### config.mk
export PLATFORM = ihp-sg13g2
export DESIGN_NAME = dadda_mac_acc
export DESIGN_NICKNAME = d
export VERILOG_FILES = /design/src/rtl/dadda_pkg.sv /design/src/rtl/dadda.sv /design/src/rtl/dadda_mac_acc.sv
export SDC_FILE = /design/constraint.sdc
export NUM_CORES = 1
export LEC_CHECK = 0
export ABC_AREA = 1
export BUFFER_PORTS_ARGS = -buffer_cell sg13g2_buf_2
export CAP_MARGIN = 20
export CELL_PAD_IN_SITES_DETAIL_PLACEMENT = 1
export CELL_PAD_IN_SITES_GLOBAL_PLACEMENT = 1
export CORE_MARGIN = 22
export CORE_UTILIZATION = 25
export CTS_BUF_LIST = sg13g2_buf_4
export CTS_CLUSTER_DIAMETER = 60
export DETAILED_ROUTE_END_ITERATION = 8
export PLACE_DENSITY_LB_ADDON = 0.3
export SLEW_MARGIN = 10
export SYNTH_ARGS = -nofsm -noshare
export SYNTH_HDL_FRONTEND = slang
export SYNTH_HIERARCHICAL = 1
export SYNTH_SLANG_ARGS = --single-unit
### constraint.sdc
create_clock -name clk -period 3.8 [get_ports clk]
set_clock_uncertainty 0.05 [all_clocks]
set_input_delay 0.38 -clock clk [delete_from_list [all_inputs] [get_ports clk]]
set_output_delay 0.38 -clock clk [all_outputs]
set_load 0.02 [all_outputs]
### src/rtl/dadda_pkg.sv
// Shared constants, FSM state type and carry-save helpers for the dadda
// multiplier and the multiply-accumulate stage built around it.
package dadda_pkg;

  localparam int DADDA_N   = 8;
  localparam int MAC_ACC_W = 24;
  localparam int MAC_CNT_W = 8;
  localparam int PROD_W    = 2 * DADDA_N;

  typedef enum logic [1:0] {
    ACC   = 2'd0,
    DRAIN = 2'd1,
    OUT   = 2'd2
  } mac_state_t;

  // 3:2 compressor on whole rows; the carry row is shifted into the next column.
  function automatic logic [PROD_W-1:0] csa_sum(input logic [PROD_W-1:0] x,
                                               input logic [PROD_W-1:0] y,
                                               input logic [PROD_W-1:0] z);
    return x ^ y ^ z;
  endfunction

  function automatic logic [PROD_W-1:0] csa_carry(input logic [PROD_W-1:0] x,
                                                 input logic [PROD_W-1:0] y,
                                                 input logic [PROD_W-1:0] z);
    return ((x & y) | (x & z) | (y & z)) << 1;
  endfunction

endpackage

### src/rtl/dadda.sv
// Combinational 8x8 unsigned multiplier: partial-product rows reduced along the
// Dadda height sequence 8 -> 6 -> 4 -> 3 -> 2, then one carry-propagate adder.
module dadda
  import dadda_pkg::*;
(
  input  logic [DADDA_N-1:0] A,
  input  logic [DADDA_N-1:0] B,
  output logic [PROD_W-1:0]  y
);

  logic [PROD_W-1:0] pp_s [DADDA_N];
  logic [PROD_W-1:0] r6_s [6];
  logic [PROD_W-1:0] r4_s [4];
  logic [PROD_W-1:0] r3_s [3];
  logic [PROD_W-1:0] r2_s [2];

  // Partial products, each row pre-shifted to its column weight.
  always_comb begin
    for (int i = 0; i < DADDA_N; i++) begin
      pp_s[i] = {{DADDA_N{1'b0}}, (A & {DADDA_N{B[i]}})} << i;
    end
  end

  // Row reduction; modulo-2^16 arithmetic is exact since the product fits in 16 bits.
  always_comb begin
    r6_s[0] = csa_sum  (pp_s[0], pp_s[1], pp_s[2]);
    r6_s[1] = csa_carry(pp_s[0], pp_s[1], pp_s[2]);
    r6_s[2] = csa_sum  (pp_s[3], pp_s[4], pp_s[5]);
    r6_s[3] = csa_carry(pp_s[3], pp_s[4], pp_s[5]);
    r6_s[4] = pp_s[6];
    r6_s[5] = pp_s[7];

    r4_s[0] = csa_sum  (r6_s[0], r6_s[1], r6_s[2]);
    r4_s[1] = csa_carry(r6_s[0], r6_s[1], r6_s[2]);
    r4_s[2] = csa_sum  (r6_s[3], r6_s[4], r6_s[5]);
    r4_s[3] = csa_carry(r6_s[3], r6_s[4], r6_s[5]);

    r3_s[0] = csa_sum  (r4_s[0], r4_s[1], r4_s[2]);
    r3_s[1] = csa_carry(r4_s[0], r4_s[1], r4_s[2]);
    r3_s[2] = r4_s[3];

    r2_s[0] = csa_sum  (r3_s[0], r3_s[1], r3_s[2]);
    r2_s[1] = csa_carry(r3_s[0], r3_s[1], r3_s[2]);
  end

  // Final carry-propagate addition.
  always_comb begin
    y = r2_s[0] + r2_s[1];
  end

endmodule

### src/rtl/dadda_mac_acc.sv
// Multiply-accumulate stage: registers operand pairs into dadda, sums products
// across an in_last-delimited transaction and hands the result out on valid/ready.
module dadda_mac_acc
  import dadda_pkg::*;
#(
  localparam int N     = DADDA_N,
  parameter  int ACC_W = MAC_ACC_W,
  parameter  int CNT_W = MAC_CNT_W
) (
  input  logic             clk,
  input  logic             rst_n,
  input  logic             in_valid,
  output logic             in_ready,
  input  logic [N-1:0]     a,
  input  logic [N-1:0]     b,
  input  logic             in_last,
  output logic             out_valid,
  input  logic             out_ready,
  output logic [ACC_W-1:0] acc_out,
  output logic [CNT_W-1:0] beat_cnt,
  output logic             overflow
);

  mac_state_t       state_q, state_d;
  logic             s1_valid_q, s1_valid_d;
  logic [N-1:0]     a_q, a_d;
  logic [N-1:0]     b_q, b_d;
  logic             last_q, last_d;
  logic [ACC_W-1:0] acc_q, acc_d;
  logic [CNT_W-1:0] cnt_q, cnt_d;
  logic             ovf_q, ovf_d;

  logic [2*N-1:0]   prod_s;
  logic [ACC_W:0]   sum_s;
  logic             accept_s;
  logic             handoff_s;

  dadda u_dadda (
    .A (a_q),
    .B (b_q),
    .y (prod_s)
  );

  // Handshake decode from the current state.
  always_comb begin
    in_ready  = (state_q == ACC);
    out_valid = (state_q == OUT);
    accept_s  = in_valid & in_ready;
    handoff_s = out_valid & out_ready;
    acc_out   = acc_q;
    beat_cnt  = cnt_q;
    overflow  = ovf_q;
  end

  // Next-state logic.
  always_comb begin
    state_d = state_q;
    case (state_q)
      ACC: begin
        if (accept_s && in_last) begin
          state_d = DRAIN;
        end else begin
          state_d = ACC;
        end
      end
      DRAIN: state_d = OUT;
      OUT: begin
        if (out_ready) begin
          state_d = ACC;
        end else begin
          state_d = OUT;
        end
      end
      default: state_d = ACC;
    endcase
  end

  // Operand register and accumulator update; the ACC_W+1 sum exposes the carry-out.
  always_comb begin
    s1_valid_d = accept_s;
    a_d        = a_q;
    b_d        = b_q;
    last_d     = last_q;
    acc_d      = acc_q;
    cnt_d      = cnt_q;
    ovf_d      = ovf_q;
    sum_s      = {1'b0, acc_q} + (ACC_W+1)'(prod_s);
    if (accept_s) begin
      a_d    = a;
      b_d    = b;
      last_d = in_last;
    end else begin
      last_d = last_q;
    end
    if (handoff_s) begin
      acc_d = {ACC_W{1'b0}};
      cnt_d = {CNT_W{1'b0}};
      ovf_d = 1'b0;
    end else if (s1_valid_q) begin
      acc_d = sum_s[ACC_W-1:0];
      cnt_d = cnt_q + {{(CNT_W-1){1'b0}}, 1'b1};
      ovf_d = ovf_q | sum_s[ACC_W];
    end else begin
      acc_d = acc_q;
    end
  end

  // State registers.
  always_ff @(posedge clk or negedge rst_n) begin
    if (!rst_n) begin
      state_q    <= ACC;
      s1_valid_q <= 1'b0;
      a_q        <= {N{1'b0}};
      b_q        <= {N{1'b0}};
      last_q     <= 1'b0;
      acc_q      <= {ACC_W{1'b0}};
      cnt_q      <= {CNT_W{1'b0}};
      ovf_q      <= 1'b0;
    end else begin
      state_q    <= state_d;
      s1_valid_q <= s1_valid_d;
      a_q        <= a_d;
      b_q        <= b_d;
      last_q     <= last_d;
      acc_q      <= acc_d;
      cnt_q      <= cnt_d;
      ovf_q      <= ovf_d;
    end
  end

endmodule

# Yosys cells after proc, flatten, opt, wreduce, memory -nomap -nowiden
# Cells that the tools add are included.
[word_totals]
register_bits = 52
in_bits = 21
[op_classes]
reduce_logical = 3
add_sub_neg = 3
eq_ne = 2
bitwise_logic = 53
muxes = 9
[op_table]
columns = ["cell", "count"]
rows = [
  ["$and A15 B15 Y15", 10],
  ["$or A15 B15 Y15", 10],
  ["$xor A16 B16 Y16", 5],
  ["$and A8 B8 Y8", 8],
  ["$mux W24", 2],
  ["$add A24 B16 Y25", 1],
  ["$add A16 B16 Y16", 1],
  ["$mux W8", 2],
  ["$xor A16 B13 Y16", 1],
  ["$xor A16 B14 Y16", 1],
  ["$xor A16 B15 Y16", 1],
  ["$and A14 B15 Y15", 1],
  ["$and A15 B14 Y15", 1],
  ["$or A15 B10 Y15", 1],
  ["$or A15 B13 Y15", 1],
  ["$and A11 B13 Y13", 1],
  ["$and A12 B13 Y13", 1],
  ["$xor A12 B13 Y13", 1],
  ["$and A11 B12 Y12", 1],
  ["$xor A11 B12 Y12", 1],
  ["$and A8 B10 Y10", 1],
  ["$and A9 B10 Y10", 1],
  ["$xor A9 B10 Y10", 1],
  ["$and A8 B9 Y9", 1],
  ["12 further kinds", 15],
]

# Depth between registers and ports, before layout
# Gate-level depths: netlist of run 1.
[depth]
depth_word = 18
depth_mapped = 41
ltp_nobuf = 40

# Hierarchy
# Netlist of run 1, hierarchy kept.
[by_module_without_submodules]
columns = ["mod", "cells_each", "area_per_inst_um2", "seq_area_each_um2", "instances"]
rows = [
  ["dadda_mac_acc", 321, 4906.1, 2547.4, 1],
  ["dadda", 465, 4365.4, 0.0, 1],
]

# Least setup slack after synthesis of run 1
# Ideal clock, no wire load.
[synth_path]
path_type = "register to register"
from = "register a_q[4]"
to = "register ovf_q (netlist: overflow)"
slack_ns = 0.889
period_less_slack_ns = 2.911
path_buffers = 1
t_required_ns = 3.624
stages_incl_launch_ff = 36
arrival_time_ns = 2.734
cell_sequence = "dfrbpq_1 buf_16 nand2_2 nor2_2 inv_2 nand2_2 xnor2_1 inv_2 nand3_1 nand2_2 inv_4 nand4_1 nand2_2 xnor2_1 nor2b_2 nand2_2 nand2_2 nand2_2 nand3_1 nand3_1 nand2_2 nand2_2 nand2_2 nand2_2 nand2_1 nand2_1 nand2_1 inv_1 nor2_1 nor2b_1 nand3_1 nand2_2 nand3_1 nor2b_2 nand3_1 a21oi_1"
[synth_via]
elab_chain_len = 18
elab_cells_between_ends = 55
[synth_rtl]
columns = ["element", "line_no", "text"]
rows = [
  ["start, declared", "dadda_mac_acc.sv:26", "logic [N-1:0] a_q, a_d;"],
  ["start signal, assigned", "dadda_mac_acc.sv:113", "a_q <= {N{1'b0}};"],
  ["$and A8 B8 Y8", "dadda.sv:20", "pp_s[i] = {{DADDA_N{1'b0}}, (A & {DADDA_N{B[i]}})} << i;"],
  ["$and A8 B9 Y9 or $and A8 B10 Y10 (tied branches)", "dadda_pkg.sv:26", "return ((x & y) | (x & z) | (y & z)) << 1;"],
  ["$or A15 B15 Y15", "dadda_pkg.sv:26", ""],
  ["$or A15 B10 Y15", "dadda_pkg.sv:26", ""],
  ["$and A15 B15 Y15", "dadda_pkg.sv:26", ""],
  ["$or A15 B15 Y15 (2 in series)", "dadda_pkg.sv:26", ""],
  ["$and A15 B15 Y15", "dadda_pkg.sv:26", ""],
  ["$or A15 B15 Y15 (2 in series)", "dadda_pkg.sv:26", ""],
  ["$and A15 B15 Y15", "dadda_pkg.sv:26", ""],
  ["$or A15 B15 Y15 (2 in series)", "dadda_pkg.sv:26", ""],
  ["$add A16 B16 Y16 (*)", "dadda.sv:48", "y = r2_s[0] + r2_s[1];"],
  ["via prod_s[14]", "dadda_mac_acc.sv:33", "logic [2*N-1:0] prod_s;"],
  ["$add A24 B16 Y25 (*)", "dadda_mac_acc.sv:87", "sum_s = {1'b0, acc_q} + (ACC_W+1)'(prod_s);"],
  ["$or A1 B1 Y1 (*)", "dadda_mac_acc.sv:102", "ovf_d = ovf_q | sum_s[ACC_W];"],
  ["$mux W1 (*)", "dadda_mac_acc.sv:99", "end else if (s1_valid_q) begin"],
  ["$mux W1 (*)", "dadda_mac_acc.sv:95", "if (handoff_s) begin"],
  ["end signal, assigned", "dadda_mac_acc.sv:127", "ovf_q <= ovf_d;"],
  ["end, declared", "dadda_mac_acc.sv:31", "logic ovf_q, ovf_d;"],
]
# Mark *: on every way through the listed nets, which the timed path passes. The rest lies on a longest branch. The select of a mux whose other input is x is not followed.
# A chain may end at the register's enable or synchronous reset.

# Final worst setup path of run 1
# Ends and elaborated chain as after synthesis.

==> results of run 1 <==
==> stage by stage <==
| step | area [um2] | worst slack [ps] | cells |
|---|---|---|---|
| CTS | 9720 | 238 | 863 |
| global placement | 9570 | 368 | 850 |
| detailed placement | 9570 | 276 | 850 |
| finish | 9770 | 421 | 866 |
| global route | 9770 | -13.6 | 866 |
| floorplan | 9270 | 889 | 786 |
==> layout make-up <==
type / count / area [um2] / share of cell area (%)
inverters: 92 / 521 / 5.33
clock buffers: 9 / 131 / 1.34
multi-input cells: 620 / 5780 / 59.1
clock inverters: 4 / 21.8 / 0.223
flip-flops and latches: 52 / 2560 / 26.2
repair buffers: 89 / 762 / 7.80
==> flip-flops by register name, indices dropped and copies added (netlist names) <==
register	cells
overflow	1
s1_valid_q	1
b_q	8
acc_out	24
beat_cnt	8
a_q	8
state_q	2
==> cell usage after synthesis, types with 9 or more instances <==
library cell,instances
a21oi_1,36
buf_8,9
dfrbpq_1,52
inv_1,83
mux2_1,16
nand2_1,228
nand2_2,58
nand2b_1,29
nand3_1,51
nor2_1,48
nor2b_1,16
nor3_1,12
o21ai_1,37
xnor2_1,42
xor2_1,17
==> path summary, 6_finish.rpt <==
path | end | cells after the start | startpoint | slack (ps)
worst max-delay path | overflow | 36 | a_q[4] | 420
worst min-delay path | state_q[0] | 2 | in_last | 230
worst max register to register | overflow | 36 | a_q[4] | 420
worst min register to register | state_q[1] | 1 | state_q[1] | 250
max in group asynchronous | a_q[0] | 4 | rst_n | 2670
min in group asynchronous | beat_cnt[0] | 1 | rst_n | 290
==> cells by family (layout without fill, tap and decap cells) <==
kind of cell,count (synthesis),count (layout)
AO/OA/AOI/OAI,79,79
XOR/XNOR,59,59
buffers and inverters,114,194
flip-flops,52,52
multiplexers,16,16
AND/OR/NAND/NOR,466,466
==> critical path: cells and delay by family (launching register included) <==
family                 cells  cell delay, ps
AO/OA/AOI/OAI              2             140
XOR/XNOR                   1              80
buffers and inverters      3             230
flip-flops                 1             230
AND/OR/NAND/NOR           30            2520
==> placed cells by master (no fill, tap or decap), types with 36 or more instances in the layout <==
cell and n:
inv_1 87, o21ai_1 37, dfrbpq_1 46, nor2_1 46
nand3_1 51, xnor2_1 42, a21oi_1 36, nand2_2 58
buf_2 60, nand2_1 228
==> what timing repair did <==
item | in CTS | in global routing
gates resized for setup | 0 | 14
setup endpoints to repair | 0 | 6
setup buffers | 0 | 3
==> layer usage <==
metal,up-vias,global-route usage [%]
Metal1,2642,-
Metal2,2115,9.93
Metal4,0,0
Metal3,21,8.82
Metal5,-,0
==> impl_metrics.json, run 1 <==
{
  "synth_area_per_cell_um2": 11.8,
  "antennaDiodeCount": 0,
  "fp.dieW_um": 237,
  "crit_slowest_cell": "dfrbpq_2",
  "syn-cell-area_um2": 9270,
  "cts-root-buf": "buf_4",
  "place_congestion": 0.492,
  "num_vias": 4778,
  "path_clk_slew_ps": 50,
  "synth_comb_area_leader": "simple AND/OR/NAND/NOR gates",
  "synth_xor_area_share_pct": 9.24,
  "slew_headroom_pct": 85.6,
  "tightest_slew_ps": 361,
  "highest_layer": "Metal4",
  "portBuffers": 55,
  "status": "finished, final reports clean",
  "finish.utilization_pct": 26.9,
  "critical_path.most_common_cell": "nand2_2",
  "period_minus_slack_ps": 3380,
  "grt_overflow": 0,
  "drt_iter0_drc": 112,
  "crit_required_ps": 3870,
  "pin_count": 56,
  "die-area_um2": 56000,
  "yosysSeqAreaShare_pct": 27.5,
  "clk_latency_ps": 250,
  "cts_hold_buf": 0,
  "nWellTaps": 0,
  "dp_hpwl_um": 16500,
  "grtUsageTotal_pct": 4.67,
  "chipHeight_um": 237,
  "h-tree-depth": 3,
  "num_rows": 50,
  "cts_tree": "built",
  "max_stage_delay_ps": 230,
  "hold_viol": 0,
  "routed-wl-metal3_um": 9720,
  "grt_start_max_net_pins": 9,
  "layout-drive-gt1-share_pct": 17.8,
  "grt_pass1_wl_um": 30600,
  "wl_metal4_um": 90,
  "synth_mux_area_share_pct": 3.13,
  "wl_um": 19200,
  "ant_nets": 0,
  "synth_top_area_share_pct": 27.5,
  "slew_viol_final": 0,
  "post_drt_wl_per_cell_um": 22.2,
  "clk_path_buf_depth": 2,
  "fin_setup_tns_ps": 0,
  "worstPathArrival_ps": 3450,
  "cts_buffers": 9,
  "startpoint_type": "flip-flop",
  "crit_path_end_kind": "flip-flop",
  "synthFlopType": "dfrbpq_1",
  "maxCapViolCount": 0,
  "ys_ff_latch": 52,
  "fmax_mhz": 296,
  "fin_hold_ws_ps": 229,
  "syn_nets": 807,
  "fin_crit_sh_pct": 88.9,
  "core_um2": 36400,
  "wl_metal2_um": 9400,
  "n_fill_cell": 2876,
  "dr.pass1.iters": 4,
  "clock_sink_count": 52,
  "synth_compound_area_share_pct": 8.00,
  "start_util_pct": 25.5,
  "layout-area-overhead-vs-synth_pct": 5.40,
  "grt_pass1_vias": 5243,
  "synth.area.top_cells": "dfrbpq_1, nand2_1, nand2_2",
  "drv_fanout": 0,
  "ys_types": 32,
  "num-nets-final": 885,
  "synthSimpleGateAreaFrac_pct": 41.9,
  "crit_type": "reg2reg",
  "crit_path_max_fanout": 7,
  "via_per_inst": 5.52,
  "syn_inst": 786,
  "drc_errors": 0,
  "setup_viol": 0,
  "synth_warnings": 4,
  "yosysTopAreaCell": "dfrbpq_1",
  "antenna_found_initial": 0,
  "hold_path_class": "in2reg"
}
Power of run 1 is not shown: default switching activity piles up to over one toggle a cycle in this logic, so the estimate is an artifact.
==> run 2, diff against run 1 <==
Settings changed: CORE_UTILIZATION 25 to 42.
Clock period 3.8 ns to 2.94 ns, I/O delays scaled along.
==> run 2 against run 1 <==
Net effect:
- the flow now finishes with violations (setup timing)
- register-to-register slack worse by 840 ps
- design area increased by 22%
- worst setup slack worse by 840 ps
- sequential cell count unchanged
- via count is 28% higher
- non-clock buffer count increased by 244
- wire length is 31% higher
- maximum frequency is 0.56% higher
- die area shrank 34%
- highest routed layer unchanged
==> impl_metrics.json, run 2 (synthesized netlist as in run 1, its figures left out) <==
{
  "status": "complete, but fails checks",
  "violations": "setup timing",
  "fin_crit_sh_pct": 114,
  "drt_iter0_drc": 373,
  "h-tree-depth": 3,
  "path_clk_slew_ps": 50,
  "period_minus_slack_ps": 3360,
  "mostFrequentLayoutCells": "buf_1, nand2_1, nand2_2",
  "via_per_inst": 5.52,
  "hold_path_class": "in2reg",
  "startpoint_type": "flip-flop",
  "cts-root-buf": "buf_4",
  "r2r_cells": 36,
  "chipHeight_um": 193,
  "critical_path.most_common_cell": "nand2_2",
  "layout-area-overhead-vs-synth_pct": 28.9,
  "num-nets-final": 1129,
  "cts_tree": "built",
  "nWellTaps": 0,
  "drv_fanout": 0,
  "fp.dieW_um": 193,
  "portBuffers": 55,
  "design_area_um2": 11900,
  "ant_nets": 0,
  "worstPathArrival_ps": 3450,
  "cts_buffers": 9,
  "dpl_cell_area_um2": 10600,
  "slew_headroom_pct": 83.7,
  "final_common_cell": "buf_1",
  "antennaDiodeCount": 0,
  "setup_ws_ps": -420,
  "grt_pass1_vias": 6027,
  "setup_viol": 15,
  "max_stage_delay_ps": 230,
  "dr.pass1.iters": 5,
  "num_vias": 6124,
  "grt_overflow": 0,
  "clock_sink_count": 52,
  "grt_start_max_net_pins": 9,
  "maxCapViolCount": 0,
  "num_rows": 39,
  "antenna_found_initial": 0,
  "clk_path_buf_depth": 2,
  "hold_depth": 2,
  "slew_viol_final": 0,
  "drc_errors": 0,
  "crit_type": "reg2reg",
  "clk_latency_ps": 250,
  "fin_setup_tns_ps": -3970,
  "crit_slowest_cell": "dfrbpq_2",
  "dp_hpwl_um": 18400,
  "core_um2": 21900,
  "rsz0062_at_grt": "yes",
  "wl_um": 25100,
  "pin_count": 56,
  "crit_required_ps": 3030,
  "crit_path_end_kind": "flip-flop",
  "die-area_um2": 37100,
  "layout-drive-gt1-share_pct": 22.9,
  "grt_pass1_wl_um": 38700,
  "grtUsageTotal_pct": 8.94,
  "post_drt_wl_per_cell_um": 22.7,
  "place_congestion": 0.515,
  "crit_path_max_fanout": 5,
  "start_util_pct": 42.4,
  "tightest_slew_ps": 409,
  "largest_register_ffs": 24,
  "hold_viol": 0,
  "fmax_mhz": 298
}
==> run 2: cell count changes in the layout (fill, tap and decap cells not counted), moves of 6 or more <==
| cell | delta |
|---|---|
| dfrbpq_1 | -6 |
| inv_1 | -7 |
| inv_2 | +7 |
| nor2_2 | +11 |
| nand2_1 | -39 |
| nand2_2 | +39 |
| nor2_1 | -11 |
| buf_2 | +15 |
| buf_1 | +222 |
| dfrbpq_2 | +6 |
==> run 2: final cells by class <==
type | count | area [um2]
multi-input cells | 620 | 6040
flip-flops and latches | 52 | 2570
clock buffers | 9 | 131
inverters | 92 | 533
repair buffers | 333 | 2660
clock inverters | 4 | 21.8
fillers | 1744 | 9920
==> run 2: repair_timing <==
| item | in CTS | in global routing |
|---|---|---|
| hold buffers | 0 | 0 |
| pin swaps | 74 | 56 |
| setup endpoints to repair | 12 | 17 |
| setup buffers | 94 | 33 |
| gates resized for setup | 70 | 32 |
| cloned | 0 | 0 |
==> run 2: worst max-delay path: cells and delay by family, from the launching register on <==
kind | cells | cell delay (ps)
simple gates | 21 | 1520
xor+xnor | 2 | 340
buf+inv | 10 | 790
flops | 1 | 230
compound gates | 3 | 350
==> run 2: through the flow <==
stage | utilization (%) | instances | worst slack (ps) | hold WS [ps]
after floorplan | - | 786 | 29.2 | 216
after global placement | 48.3 | 985 | -135 | 226
after detailed placement | 48.3 | 985 | -395 | 239
after CTS | 53.3 | 1088 | -164 | 123
after global routing | 54.6 | 1110 | -668 | 103
final | 54.6 | 1110 | -420 | 146
==> run 2: final timing paths <==
| kind | start | to | slack, ps |
|---|---|---|---|
| worst max-delay path | b_q[4] | acc_out[14] | -420 |
| worst min-delay path | in_last | state_q[0] | 150 |
| worst max register to register | b_q[4] | acc_out[14] | -420 |
| worst min register to register | state_q[1] | state_q[1] | 250 |
| max in group asynchronous | rst_n | acc_out[2] | 1810 |
| min in group asynchronous | rst_n | beat_cnt[3] | 180 |
==> run 2: metal layers <==
layer,share of wire [%],up-vias,wire [um],track usage (%)
Metal5,0,-,0,0
Metal4,4.1,0,1030,0.343
Metal3,37,187,9380,11.9
Metal2,59,2801,14700,25.2
Metal1,-,3136,-,-
Power of run 2 is left out for the same reason.
==> run 3, diff against run 2 <==
Settings changed: CTS_CLUSTER_DIAMETER 60 to 80, CTS_CLUSTER_SIZE set to 4, SKIP_LAST_GASP set to 1.
==> run 3 against run 2 <==
Net effect:
- the flow still finishes with violations (setup timing)
- first-iteration DRC count increased by 5.1%
- die area did not move
- critical path depth up 3
- sequential share of layout area is 0.13 points higher
- critical endpoint unchanged
==> impl_metrics.json, run 3 (synthesized netlist as in run 1, its figures left out) <==
{
  "setup_viol": 14,
  "clk_latency_ps": 250,
  "period_minus_slack_ps": 3440,
  "violations": "setup timing",
  "fin_setup_tns_ps": -4510,
  "hold_path_class": "in2reg",
  "startpoint_type": "flip-flop",
  "antennaDiodeCount": 0,
  "crit_type": "reg2reg",
  "hold_viol": 0,
  "drt_iter0_drc": 392,
  "wl_um": 24700,
  "routed-wl-metal3_um": 9220,
  "maxCapViolCount": 0,
  "layout-drive-gt1-share_pct": 23.7,
  "r2r_slack_ps": -500,
  "tightest_slew_ps": 374,
  "cts_tree": "built",
  "status": "complete, but fails checks",
  "pin_count": 56,
  "final_common_cell": "buf_1",
  "whs_endpoint": "state_q[0]",
  "mostFrequentLayoutCells": "buf_1, nand2_1, nand2_2",
  "fin_crit_sh_pct": 117,
  "rsz0062_at_grt": "yes",
  "worstPathArrival_ps": 3540,
  "core_um2": 21900,
  "wl_metal4_um": 841,
  "start_util_pct": 42.4,
  "cts_hold_buf": 0,
  "clk_path_buf_depth": 2,
  "largest_register_ffs": 24,
  "dp_slack_ps": -395,
  "crit_path_end_kind": "flip-flop",
  "nWellTaps": 0,
  "portBuffers": 55,
  "setup_ws_ps": -503,
  "slew_viol_final": 0,
  "drv_fanout": 0,
  "grtUsageTotal_pct": 8.94,
  "post_drt_wl_per_cell_um": 22.5,
  "h-tree-depth": 3,
  "crit_slowest_cell": "dfrbpq_2",
  "place_congestion": 0.515,
  "fmax_mhz": 290,
  "r2r_end": "acc_out[14]",
  "max_stage_delay_ps": 230,
  "rr_startpoint": "b_q[4]",
  "slew_headroom_pct": 85.1,
  "dp_hpwl_um": 18400,
  "num-nets-final": 1116,
  "num_vias": 6000,
  "cts_buffers": 9,
  "chipHeight_um": 193,
  "num_rows": 39,
  "crit_path_max_fanout": 5,
  "n_fill_cell": 1736,
  "fp.dieW_um": 193,
  "cts-root-buf": "buf_4",
  "clock_sink_count": 52,
  "layout-area-overhead-vs-synth_pct": 28.1,
  "wl_metal2_um": 14600,
  "path_clk_slew_ps": 60,
  "ant_nets": 0,
  "drc_errors": 0,
  "grt_pass1_wl_um": 38700,
  "hold_depth": 2,
  "dr.pass1.iters": 5,
  "antenna_found_initial": 0,
  "grt_overflow": 0,
  "die-area_um2": 37100,
  "r2r_cells": 39,
  "grt_start_max_net_pins": 9,
  "grt_pass1_vias": 6026,
  "critical_path.most_common_cell": "nand2_2",
  "hold_start": "in_last",
  "crit_required_ps": 3030,
  "via_per_inst": 5.47
}
-- run 3: worst max-delay path, delay by kind of cell (launching register included) --
kind	cells	cell delay [ps]
AOI/OAI and AO/OA	3	240
xor gates and xnor gates	2	330
buffers and inverters	9	690
DFF	1	230
and+or+nand+nor	25	1760
-- run 3: how the worst max path moves through the flow --
stage,start,to,slack (ps)
2_1_floorplan,a_q[4],overflow,30
3_3_place_gp,b_q[2],acc_out[23],-130
3_5_place_dp,a_q[3],overflow,-390
4_1_cts,b_q[1],overflow,-160
5_1_grt,b_q[4],acc_out[22],-750
6_report,b_q[4],acc_out[14],-500
-- run 3: through the flow --
step / cells / area, um2 / hold WS [ps] / utilization, %
finish: 1097 / 11900 / 144 / 54.3
global route: 1097 / 11900 / 104 / 54.3
CTS: 1088 / 11700 / 123 / 53.3
detailed placement: 985 / 10600 / 239 / 48.3
global placement: 985 / 10600 / 226 / 48.3
floorplan: 786 / 9270 / 216 / -
-- run 3: per-layer routing --
metal | GRT usage (%) | share of wire (%)
Metal5 | 0 | 0
Metal3 | 11.9 | 37
Metal4 | 0.343 | 3.4
Metal2 | 25.2 | 59
-- run 3: cell type report --
class | count | area [um2] | share of cell area, %
Inverter | 92 | 535 | 4.51
Clock inverter | 4 | 21.8 | 0.183
Sequential cell | 52 | 2570 | 21.6
Clock buffer | 9 | 131 | 1.10
Timing Repair Buffer | 320 | 2560 | 21.6
Multi-Input combinational cell | 620 | 6050 | 51.0
-- run 3: what timing repair did --
action / CTS / global route
setup buffers: 94 / 27
gates resized for setup: 70 / 38
endpoints found under the setup margin: 12 / 17
pin swaps: 70 / 54
hold endpoints to repair: 0 / 0
cloned: 0 / 0
Power of run 3 is left out for the same reason.
